<file path="config.mk">
export PLATFORM = asap7
export DESIGN_NAME = morse_led
export DESIGN_NICKNAME = d
export VERILOG_FILES = /design/src/rtl/morse_pkg.sv /design/src/rtl/morse_led_unit_timer.sv /design/src/rtl/morse_led.sv
export SDC_FILE = /design/constraint.sdc
export NUM_CORES = 1
export LEC_CHECK = 0
export BUFFER_PORTS_ARGS = -buffer_cell BUFx2_ASAP7_75t_R
export CAP_MARGIN = 20
export CORE_MARGIN = 2
export CORE_UTILIZATION = 55
export CORNER = BC
export CTS_BUF_LIST = BUFx4_ASAP7_75t_R BUFx8_ASAP7_75t_R BUFx16f_ASAP7_75t_R
export DETAILED_ROUTE_END_ITERATION = 16
export PLACE_DENSITY_LB_ADDON = 0.05
export RECOVER_POWER = 25
export SLEW_MARGIN = 10
export SYNTH_ARGS = -nofsm -noshare
export SYNTH_HDL_FRONTEND = slang
export SYNTH_SLANG_ARGS = --single-unit
</file>
<file path="constraint.sdc">
# times in ps, capacitances in fF
create_clock -name CLK -period 240 [get_ports CLK]
set_input_delay 24 -clock CLK [delete_from_list [all_inputs] [get_ports CLK]]
set_output_delay 24 -clock CLK [all_outputs]
set_load 1 [all_outputs]
</file>
<file path="src/rtl/morse_pkg.sv">
// morse_pkg: Morse symbol type, FSM states and ASCII-to-pattern lookup
package morse_pkg;

   typedef struct packed {
      logic [2:0] len;
      logic [4:0] bits;
   } morse_sym_t;

   typedef enum logic [2:0] {S_IDLE, S_ON, S_GAP, S_CGAP, S_WORD} state_t;

   // Element bits are LSB first, 1 = dash
   localparam morse_sym_t LETTERS [26] = '{
      {3'd2, 5'b00010}, {3'd4, 5'b00001}, {3'd4, 5'b00101}, {3'd3, 5'b00001},
      {3'd1, 5'b00000}, {3'd4, 5'b00100}, {3'd3, 5'b00011}, {3'd4, 5'b00000},
      {3'd2, 5'b00000}, {3'd4, 5'b01110}, {3'd3, 5'b00101}, {3'd4, 5'b00010},
      {3'd2, 5'b00011}, {3'd2, 5'b00001}, {3'd3, 5'b00111}, {3'd4, 5'b00110},
      {3'd4, 5'b01011}, {3'd3, 5'b00010}, {3'd3, 5'b00000}, {3'd1, 5'b00001},
      {3'd3, 5'b00100}, {3'd4, 5'b01000}, {3'd3, 5'b00110}, {3'd4, 5'b01001},
      {3'd4, 5'b01101}, {3'd4, 5'b00011}
   };

   function automatic morse_sym_t morse_lookup(input logic [7:0] ascii);
      logic [7:0] c;
      logic [3:0] d;
      c = (ascii >= 8'h61 && ascii <= 8'h7a) ? ascii - 8'h20 : ascii;
      d = c[3:0];
      if (c >= 8'h41 && c <= 8'h5a) return LETTERS[5'(c - 8'h41)];
      // Digits: 1-5 start with dots, 6-9 start with dashes, 0 is all dashes
      if (c >= 8'h30 && c <= 8'h39)
         return {3'd5, d == 4'd0 ? 5'b11111 : d <= 4'd5 ? 5'b11111 << d : 5'b11111 >> (4'd10 - d)};
      return '0;
   endfunction

endpackage

</file>
<file path="src/rtl/morse_led_unit_timer.sv">
// unit_timer: counts 0..UNIT_CYCLES-1, pulses unit_tick on the last count
module unit_timer #(
   parameter int UNIT_CYCLES = 1_600_000
) (
   input  logic CLK,
   input  logic RST_N,
   input  logic restart,
   output logic unit_tick
);
   localparam int W = $clog2(UNIT_CYCLES);

   logic [W-1:0] cnt_q, cnt_d;

   assign unit_tick = cnt_q == W'(UNIT_CYCLES - 1);

   always_comb cnt_d = (restart || unit_tick) ? '0 : cnt_q + 1'b1;

   always_ff @(posedge CLK or negedge RST_N)
      if (!RST_N) cnt_q <= '0;
      else cnt_q <= cnt_d;

endmodule

</file>
<file path="src/rtl/morse_led.sv">
// morse_led: plays one ASCII character at a time as Morse code on LED
module morse_led
   import morse_pkg::*;
#(
   parameter int UNIT_CYCLES = 1_600_000
) (
   input  logic       CLK,
   input  logic       RST_N,
   input  logic       char_valid,
   input  logic [7:0] char_data,
   output logic       char_ready,
   output logic       busy,
   output logic       LED
);
   state_t     state_q, state_d;
   logic [4:0] bits_q, bits_d;
   logic [2:0] len_q, len_d;
   logic [2:0] units_q, units_d;
   logic [2:0] dur;
   logic       tick, done, restart;
   morse_sym_t sym;

   unit_timer #(.UNIT_CYCLES(UNIT_CYCLES)) u_timer (
      .CLK      (CLK),
      .RST_N    (RST_N),
      .restart  (restart),
      .unit_tick(tick)
   );

   assign char_ready = state_q == S_IDLE;
   assign busy       = state_q != S_IDLE;
   assign LED        = state_q == S_ON;

   always_comb begin
      state_d = state_q;
      bits_d  = bits_q;
      len_d   = len_q;
      sym     = morse_lookup(char_data);
      dur     = state_q == S_ON   ? (bits_q[0] ? 3'd3 : 3'd1) :
                state_q == S_GAP  ? 3'd1 :
                state_q == S_CGAP ? 3'd3 : 3'd7;
      done    = tick && units_q == dur - 3'd1;
      case (state_q)
         S_IDLE:
            if (char_valid) begin
               bits_d  = sym.bits;
               len_d   = sym.len;
               state_d = sym.len == 3'd0 ? S_WORD : S_ON;
            end
         S_ON:
            if (done) begin
               bits_d  = bits_q >> 1;
               len_d   = len_q - 3'd1;
               state_d = len_q == 3'd1 ? S_CGAP : S_GAP;
            end
         S_GAP:   if (done) state_d = S_ON;
         default: if (done) state_d = S_IDLE;
      endcase
      // Timer and unit counter restart on every state entry and idle in IDLE
      restart = state_q == S_IDLE || state_d != state_q;
      units_d = state_d != state_q ? '0 : units_q + {2'b0, tick};
   end

   always_ff @(posedge CLK or negedge RST_N)
      if (!RST_N) begin
         state_q <= S_IDLE;
         bits_q  <= '0;
         len_q   <= '0;
         units_q <= '0;
      end else begin
         state_q <= state_d;
         bits_q  <= bits_d;
         len_q   <= len_d;
         units_q <= units_d;
      end

endmodule

</file>
==> impl_metrics.csv, run 1 <==
group,metric,value,unit
power,switching_share,32.5,%
logic_synthesis,syn_area,36.3,um2
logic_synthesis,synth-seq-cells,35,
clock_network,clock_latency,42,ps
die,floorplan.initialDensity,57.7,%
layout,final_cells,388,
clock_network,root_buffer,"BUFx4",
clock_network,cts_inserted_buffers,5,
clock_network,ctsHoldBuffers,0,
power,p_int,0.000236,W
clock_network,cts_tree,"done",
routing,dr.first_iter.drc_count,76,
grt,grt_first_pass_wirelength,1.08,mm
die,fp.dieArea,147,um2
die,rows,29,
power,combPwrFrac,17.3,%
routing,ant_nets,0,
worst_setup_path,worstReg2RegEnd,"u_timer.cnt_q[20]",
power,p_per_area,8460,nW/um2
logic_synthesis,synth_top_area_share,36.5,%
placed_design,gp_congestion,0.560,
layout,finalInstanceArea,41.3,um2
logic_synthesis,syn_area_per_cell,0.132,um2
grt,grt_usage,5.38,%
placed_design,dpl.cell_count,380,
worst_setup_path,cp_data_arrival_time,265,ps
logic_synthesis,synth_cell_types,35,
layout,nNetsFinal,340,
sta,max-slew-margin-rel,64.7,%
die,die_width,12.1,um
worst_setup_path,startpoint_type,"flip-flop",
layout,area_growth,13.7,%
sta,period_share,98.0,%
die,ios,14,
power,p_leak,23.3,nW
routing,drc,0,
routing,drt_wl_total,650,um
worst_setup_path,cp.required,269,ps
worst_setup_path,critPathCaptureType,"flip-flop",
sta,hold_viol,3,
die,die_y,12.1,um
sta,drv_slew,0,
logic_synthesis,ys_top_cells_by_area,"DFFASRHQNx1 37%, AND3x1 5.8%, OAI21x1 5.5%, NAND2x1 5.3%, OR3x1 5.3%",
run_status,failed_checks,"negative hold slack",
run_status,status,"finished with violations",
logic_synthesis,postSynthCellCount,275,
routing,via_count,2687,
clock_network,cts_max_level,2,
die,core,63.0,um2
placed_design,port_buffers,13,
worst_setup_path,worstPathMaxFanout,5,
hold_path,hold_path_class,"in -> async",
clock_network,path_clk_slew,18,ps
logic_synthesis,synthFlopType,"DFFASRHQNx1",
worst_setup_path,setup.worst_path.class,"reg -> reg",
placed_design,dp_hpwl,478,um
routing,routed_via_density,6.93,
clock_network,cts_setup_buffers,0,
sta,timing.fmax,4.25,GHz
sta,post-route-min-period,235,ps
routing,dr.pass1.iters,4,
sta,hold_ws,-1.39,ps
logic_synthesis,synthArstFlopShare,100,%
logic_synthesis,netlist.top_cell.by_area,"DFFASRHQNx1",
power,p_sw,0.000114,W
clock_network,cts_resized,0,
power,vdd_drop_max,2.15,mV
clock_network,cts_max_path_buffers,2,
power,power,0.000349,W
sta,setup_viol,0,
sta,rsz0062_at_grt,"no",
grt,grt_overflow_total,0,
layout,drive_gt1_share,28.5,%
power,seqPwrFrac,40.2,%
sta,clock_skew,3.28,ps
clock_network,cts_sinks,35,
routing,routedWlPerCell,1.68,um
placed_design,postPlaceCellArea,40.5,um2
logic_synthesis,yosysWarnings,1,
run,drv_cap,0,
logic_synthesis,yosysSeqAreaShare,36.5,%
grt,grt_pass1_vias,2417,
grt,grt_max_degree,36,
worst_setup_path,r2r_start,"u_timer.cnt_q[1]",
layout,num_antenna_cells,0,
sta,tightestPinTransition,113,ps
worst_setup_path,ff2ff_path_depth,7,
power,clkPwrFrac,42.6,%
worst_setup_path,r2r_slack,5,ps
sequential cells by signal, indices dropped and copies added (netlist names):
signal	cells
bits_q	5
len_q	3
state_q	3
u_timer.cnt_q	21
units_q	3
per-layer routing:
metal | track usage [%] | vias to the layer above | wire length [um]
M1 | - | 1043 | -
M2 | 11.3 | 1514 | 237
M3 | 11.6 | 114 | 348
M4 | 1.60 | 16 | 47
M5 | 1.43 | 0 | 16
M6 | 0 | 0 | 0
M7 | 0 | - | 0
cells by family (layout without fill, tap and decap cells):
group                     Yosys count  after routing  share of synthesized area [%]
buffers and inverters              38             59                           7.18
xor gates and xnor gates            7              7                           3.13
DFF                                35             35                           36.5
and+or+nand+nor                   116            116                           29.1
AOI/OAI and AO/OA                  78             78                           24.0
other                               1             35                          0.120
layout make-up:
class                   count  area, um2
flip-flops and latches     35       13.3
inverters                  18      0.816
well taps                  58       1.69
clock buffers               6      0.685
multi-input cells         201       20.4
fillers                   358       21.7
tie cells                  35       1.53
repair buffers             33       2.76
clock inverters             2      0.131
synth_stat cells, drive strengths merged (10+ instances only):
cell,count
INV,18
AND4,10
AND2,11
NAND2,22
BUF,20
OR3,22
OAI21,17
OA21,12
AO21,18
AND3,25
DFFASRHQN,35
NOR2,12
how the worst max path moves through the flow:
stage,from,endpoint,cells after the start,slack [ps]
floorplan,u_timer.cnt_q[1],len_q[0],9,-19
global placement,u_timer.cnt_q[4],u_timer.cnt_q[20],7,8
detailed placement,u_timer.cnt_q[1],u_timer.cnt_q[20],7,6
CTS,u_timer.cnt_q[1],u_timer.cnt_q[20],7,5
global route,u_timer.cnt_q[1],u_timer.cnt_q[20],7,1
finish,u_timer.cnt_q[1],u_timer.cnt_q[20],7,5
metrics by stage:
step           setup TNS, ps  util [%]  hold WS [ps]  worst slack (ps)
2_1_floorplan           -140         -          7.10             -19.2
3_3_place_gp               0      64.3          39.7              7.54
3_5_place_dp               0      64.3          40.2              6.02
6_report                   0      65.6         -1.39              4.77
4_1_cts                    0      65.6         0.731              4.66
5_1_grt                    0      65.6          1.12              1.32
power by group through the flow:
stage / registers [W] / logic [W] / clock network (W)
detailed placement: 0.000144 / 0.0000598 / 0
global route: 0.000140 / 0.0000633 / 0.000158
finish: 0.000140 / 0.0000603 / 0.000149
global placement: 0.000144 / 0.0000596 / 0
floorplan: 0.000144 / 0.0000483 / 0
CTS: 0.000140 / 0.0000599 / 0.000149
layout by cell type (no fill, tap or decap), types with 3 or more instances in the layout:
cell type,instances
DFFASRHQNx1,35
TIEHIx1,35
AND3x1,24
NAND2x1,22
OR3x1,20
BUFx3,19
INVx1,17
OAI21x1,17
AO21x1,16
BUFx2,13
OA21x2,12
NOR2x1,12
AND2x2,11
AOI21x1,9
AND4x1,9
OR2x2,8
OA211x2,8
AO32x1,5
BUFx4,5
XNOR2x2,4
AO221x1,3
critical path, stage by stage (launching register included):
cell and delay (ps):
DFFASRHQNx1 44, OR5x1 42, OR3x2 28, OR2x2 23, OR3x1 24, OR3x2 31
OAI21x1 10, AND3x2 21
Note: power is estimated with default switching activity, not from simulation.
==> run 2, diff against run 1 <==
--- a/config.mk
+++ b/config.mk
@@ -8,12 +8,11 @@
 export BUFFER_PORTS_ARGS = -buffer_cell BUFx2_ASAP7_75t_R
 export CAP_MARGIN = 20
 export CORE_MARGIN = 2
-export CORE_UTILIZATION = 55
+export CORE_UTILIZATION = 45
 export CORNER = BC
 export CTS_BUF_LIST = BUFx4_ASAP7_75t_R BUFx8_ASAP7_75t_R BUFx16f_ASAP7_75t_R
 export DETAILED_ROUTE_END_ITERATION = 16
 export PLACE_DENSITY_LB_ADDON = 0.05
-export RECOVER_POWER = 25
 export SLEW_MARGIN = 10
 export SYNTH_ARGS = -nofsm -noshare
 export SYNTH_HDL_FRONTEND = slang
==> run 2 against run 1 <==
Against the previous run:
- the run now ends clean
- largest power group unchanged
- sequential share of layout area down 0.38 points
- design area grew 1.2%
- critical path type unchanged
- critical endpoint unchanged
- global-route usage shrank 0.59 points
- clock power increased by 5%
- clock skew decreased by 0.66 ps
- utilization shrank 11 points
- die area grew 15%
- critical path depth did not move
- sequential cell count unchanged
- non-clock buffer count up 3
==> impl_metrics.csv, run 2 (same netlist as run 1, synthesis figures left out) <==
group,metric,value,unit
clock_network,cts_max_path_buffers,2,
die,core,77.0,um2
routing,dr.pass1.iters,3,
layout,area_growth,15.1,%
clock_network,clock_latency,42,ps
layout,regMostFlops,"u_timer.cnt_q",
sta,setup_viol,0,
layout,nNetsFinal,343,
clock_network,cts_max_level,2,
clock_network,root_buffer,"BUFx4",
sta,timing.fmax,4.26,GHz
clock_network,cts_sinks,35,
die,rows,32,
clock_network,cts_setup_buffers,0,
routing,via_count,2652,
placed_design,place_ws,6.78,ps
sta,drv_slew,0,
routing,ant_nets,0,
worst_setup_path,worstPathMaxFanout,5,
die,floorplan.initialDensity,47.2,%
sta,post-route-min-period,235,ps
routing,drt_wl_total,641,um
grt,grt_overflow_total,0,
die,ios,14,
placed_design,port_buffers,13,
run,drv_cap,0,
worst_setup_path,critPathCaptureType,"flip-flop",
routing,drc,0,
power,p_per_area,8540,nW/um2
worst_setup_path,setup.worst_path.class,"reg -> reg",
run_status,status,"complete, no violations",
die,fp.dieArea,169,um2
layout,finalInstanceArea,41.8,um2
layout,largest_reg_flops,21,
placed_design,postPlaceCellArea,40.9,um2
layout,num_antenna_cells,0,
layout,final_cell_mix,"35 x DFFASRHQNx1, 35 x TIEHIx1, 24 x AND3x1, 22 x NAND2x1, 21 x BUFx3",
worst_setup_path,startpoint_type,"flip-flop",
die,die_y,13.0,um
grt,grt_pass1_vias,2344,
clock_network,path_clk_slew,18,ps
clock_network,cts_inserted_buffers,5,
layout,fillCellCount,419,
routing,routedWlPerCell,1.61,um
power,p_leak,23.5,nW
grt,grt_max_degree,36,
layout,drive_gt1_share,29.4,%
worst_setup_path,cp.required,270,ps
routing,wl_m2,280,um
routing,dr.first_iter.drc_count,108,
sta,setup_ws,5.12,ps
die,die_width,13.0,um
sta,max-slew-margin-rel,64.0,%
grt,grt_usage,4.79,%
sta,clock_skew,2.62,ps
routing,m4WireLength,45,um
hold_path,hold_path_class,"in -> async",
sta,period_share,97.9,%
placed_design,dp_hpwl,482,um
placed_design,gp_congestion,0.544,
sta,tightestPinTransition,115,ps
clock_network,cts_tree,"done",
layout,reg_top3,"u_timer.cnt_q x21, bits_q x5",
sta,rsz0062_at_grt,"yes",
grt,grt_first_pass_wirelength,1.10,mm
sta,hold_viol,0,
routing,wl_m3,304,um
layout,fin_util,54.3,%
worst_setup_path,cp_data_arrival_time,265,ps
routing,routed_via_density,6.68,
power,vdd_drop_max,4.52,mV
==> run 2: timing repair <==
action	4_1_cts	5_1_grt
resized for setup	0	1
endpoints found under the hold margin	0	6
hold buffers	0	1
endpoints found under the setup margin	0	2
==> run 2: power by group <==
part | internal, W | switching (W)
registers | 0.000140 | 0
clock network | 0.0000746 | 0.0000816
logic | 0.0000239 | 0.0000367
total | 0.000239 | 0.000118
==> run 2: stage by stage <==
step,hold WS (ps),cells,setup TNS [ps],power [W]
floorplan,7.10,309,-140,0.000193
global placement,40.2,388,0,0.000205
detailed placement,39.9,388,0,0.000204
CTS,1.11,396,0,0.000359
global route,10.8,397,-1.33,0.000369
finish,9.13,397,0,0.000357
==> run 2: area by class of cell <==
type / instances / area, um2 / area share, %
multi-input cells: 201 / 20.5 / 48.9
well taps: 64 / 1.87 / 4.46
inverters: 18 / 0.816 / 1.95
clock buffers: 6 / 0.685 / 1.64
tie cells: 35 / 1.53 / 3.66
repair buffers: 36 / 3.00 / 7.18
clock inverters: 2 / 0.190 / 0.453
flip-flops and latches: 35 / 13.3 / 31.7
==> run 2: routing by layer <==
metal  up-vias  part of all wire, %  track usage [%]
M7           -                    0                0
M2        1486                   44             12.0
M5           0                  1.6            0.951
M3         106                   47             8.81
M4          11                  7.0             1.67
M1        1049                    -                -
M6           0                    0                0
==> run 2: worst max-delay path, cell delays in order, from the launching register on <==
cell	delay, ps
DFFASRHQNx1	44
OR5x1	46
OR3x2	30
OR2x2	18
OR3x1	22
OR3x2	30
OAI21x1	10
AND3x2	21
==> run 2: path summary, 6_finish.rpt <==
check                                  from                end  slack (ps)  cells after the start
max                        u_timer.cnt_q[0]  u_timer.cnt_q[20]           5                      7
min                                   RST_N  u_timer.cnt_q[14]           9                      2
max reg2reg                u_timer.cnt_q[0]  u_timer.cnt_q[20]           5                      7
min reg2reg                       bits_q[4]          bits_q[4]          41                      1
max in group asynchronous             RST_N          bits_q[0]         204                      2
min in group CLK                 char_valid         state_q[0]          11                      3
==> run 3, diff against run 2 <==
--- a/config.mk
+++ b/config.mk
@@ -7,6 +7,7 @@
 export LEC_CHECK = 0
 export BUFFER_PORTS_ARGS = -buffer_cell BUFx2_ASAP7_75t_R
 export CAP_MARGIN = 20
+export CORE_ASPECT_RATIO = 2
 export CORE_MARGIN = 2
 export CORE_UTILIZATION = 45
 export CORNER = BC
==> run 3 against run 2 <==
Against the previous run:
- the flow now finishes with violations (negative hold slack)
- combinational power increased by 2%
- sequential cell count unchanged
- cell count increased by 6.5%
- register-to-register slack improved by 3 ps
- critical path depth unchanged
- sequential share of layout area decreased by 0.54 points
- clock skew increased by 0.16 ps
- utilization increased by 0.37 points
- via count increased by 1.7%
- die area increased by 2.6%
- maximum frequency increased by 1.5%
- clock-buffer cell count increased by 2
- largest cell class unchanged
==> impl_metrics.csv, run 3 (same netlist as run 1, synthesis figures left out) <==
group,metric,value,unit
run_status,status,"finished with violations",
run_status,failed_checks,"negative hold slack",
placed_design,port_buffers,13,
die,rows,46,
sta,post-route-min-period,231,ps
layout,num_antenna_cells,0,
worst_setup_path,worstPathMaxFanout,4,
hold_path,hold_path_class,"in -> async",
die,fp.dieArea,173,um2
placed_design,gp_congestion,0.571,
worst_setup_path,critPathCaptureType,"flip-flop",
layout,area_growth,17.1,%
placed_design,dp_hpwl,593,um
sta,setup_viol,0,
power,combPwrFrac,16.6,%
sta,tightestPinTransition,116,ps
clock_network,cts_max_level,2,
routing,via_count,2696,
layout,final_cells,423,
sta,hold_viol,4,
worst_setup_path,cp_data_arrival_time,259,ps
layout,final_cell_mix,"35 x DFFASRHQNx1, 35 x TIEHIx1, 24 x AND3x1, 22 x NAND2x1",
sta,max-slew-margin-rel,63.9,%
die,ios,14,
die,die_y,16.7,um
clock_network,cts_max_path_buffers,2,
grt,grt_first_pass_wirelength,1.19,mm
die,core,77.8,um2
power,p_int,0.000261,W
layout,reg_top3,"u_timer.cnt_q x21, bits_q x5",
clock_network,cts_tree,"done",
layout,regMostFlops,"u_timer.cnt_q",
clock_network,root_buffer,"BUFx4",
sta,hold_ws,-0.455,ps
power,p_sw,0.000111,W
sta,period_share,96.4,%
power,switching_share,29.7,%
layout,nNetsFinal,341,
worst_setup_path,startpoint_type,"flip-flop",
worst_setup_path,ff2ff_path_depth,7,
sta,drv_slew,0,
clock_network,cts_inserted_buffers,5,
worst_setup_path,r2r_start,"u_timer.cnt_q[1]",
layout,drive_gt1_share,28.7,%
grt,grt_overflow_total,0,
run,drv_cap,0,
layout,fin_util,54.7,%
clock_network,clock_latency,41,ps
routing,routed_via_density,6.37,
power,seqPwrFrac,37.8,%
layout,fillCellCount,456,
power,clkPwrFrac,45.6,%
worst_setup_path,setup.worst_path.class,"reg -> reg",
grt,grt_max_degree,36,
power,vdd_drop_max,3.09,mV
worst_setup_path,critPathCapture,"u_timer.cnt_q[20]",
clock_network,ctsHoldBuffers,0,
clock_network,cts_setup_buffers,0,
clock_network,path_clk_slew,17,ps
grt,grt_usage,5.17,%
clock_network,cts_sinks,35,
routing,ant_nets,0,
placed_design,dpl.cell_count,415,
worst_setup_path,worstReg2RegEnd,"u_timer.cnt_q[20]",
clock_network,cts_resized,0,
power,p_leak,23.5,nW
routing,drc,0,
die,die_width,10.4,um
sta,timing.fmax,4.32,GHz
worst_setup_path,cp.required,267,ps
sta,clock_skew,2.78,ps
worst_setup_path,crit_path_start,"u_timer.cnt_q[1]",
routing,dr.pass1.iters,4,
die,floorplan.initialDensity,46.7,%
layout,largest_reg_flops,21,
sta,rsz0062_at_grt,"no",
power,p_per_area,8730,nW/um2
routing,routedWlPerCell,1.74,um
grt,grt_pass1_vias,2598,
routing,drt_wl_total,734,um
routing,dr.first_iter.drc_count,40,
worst_setup_path,r2r_slack,9,ps
-- run 3: cell types whose count changed in the layout (fill, tap and decap cells not counted) --
cell	delta
INVx5	-1
AND4x2	-1
INVx4	-1
AND4x1	+1
BUFx4	+1
BUFx8	+1
BUFx2	-1
BUFx3	-1
-- run 3: worst max-delay path: stages (launching register included) --
cell and delay (ps):
DFFASRHQNx1 43, OR5x1 42, OR3x2 27, OR2x2 18, OR3x1 23, OR3x2 31, OAI21x1 10, AND3x2 21
-- run 3: worst min-delay path by stage --
| stage | slack (ps) | from | cells past startpoint | endpoint |
|---|---|---|---|---|
| CTS | 1 | RST_N | 1 | state_q[2] |
| floorplan | 7 | RST_N | 0 | bits_q[0] |
| detailed placement | 40 | bits_q[4] | 1 | bits_q[4] |
| global placement | 40 | bits_q[4] | 1 | bits_q[4] |
| global route | 0.3 | RST_N | 1 | state_q[2] |
| finish | -0.5 | RST_N | 1 | state_q[2] |
-- run 3: cell type report --
class,count,area (um2),share of cell area (%)
repair buffers,34,2.84,6.68
flip-flops and latches,35,13.3,31.2
tie cells,35,1.53,3.60
multi-input cells,201,20.4,48.0
inverters,18,0.816,1.92
clock buffers,8,0.962,2.26
well taps,92,2.68,6.31
-- run 3: power groups by stage --
stage / Sequential [W] / Clock (W) / Combinational (W)
finish: 0.000141 / 0.000169 / 0.0000618
detailed placement: 0.000144 / 0 / 0.0000614
CTS: 0.000141 / 0.000171 / 0.0000614
floorplan: 0.000144 / 0 / 0.0000483
global placement: 0.000144 / 0 / 0.0000614
global route: 0.000140 / 0.000180 / 0.0000647
-- run 3: metal layers --
layer / routed length (um) / up-vias / global-route usage (%)
M7: 0 / - / 0
M6: 0 / 0 / 0
M5: 30 / 0 / 2.14
M4: 27 / 23 / 0.825
M3: 467 / 81 / 13.7
M2: 209 / 1547 / 7.76
M1: - / 1045 / -
-- run 3: per-stage QoR --
stage | setup TNS (ps) | setup slack [ps] | hold WS [ps] | instance area, um2 | power, W
final | 0 | 8.60 | -0.455 | 42.5 | 0.000372
after global routing | 0 | 4.58 | 0.313 | 42.5 | 0.000385
after CTS | 0 | 9.26 | 1.18 | 42.5 | 0.000373
after detailed placement | 0 | 12.1 | 40.4 | 41.6 | 0.000206
after global placement | 0 | 14.0 | 39.6 | 41.6 | 0.000206
after floorplan | -140 | -19.2 | 7.10 | 37.8 | 0.000193
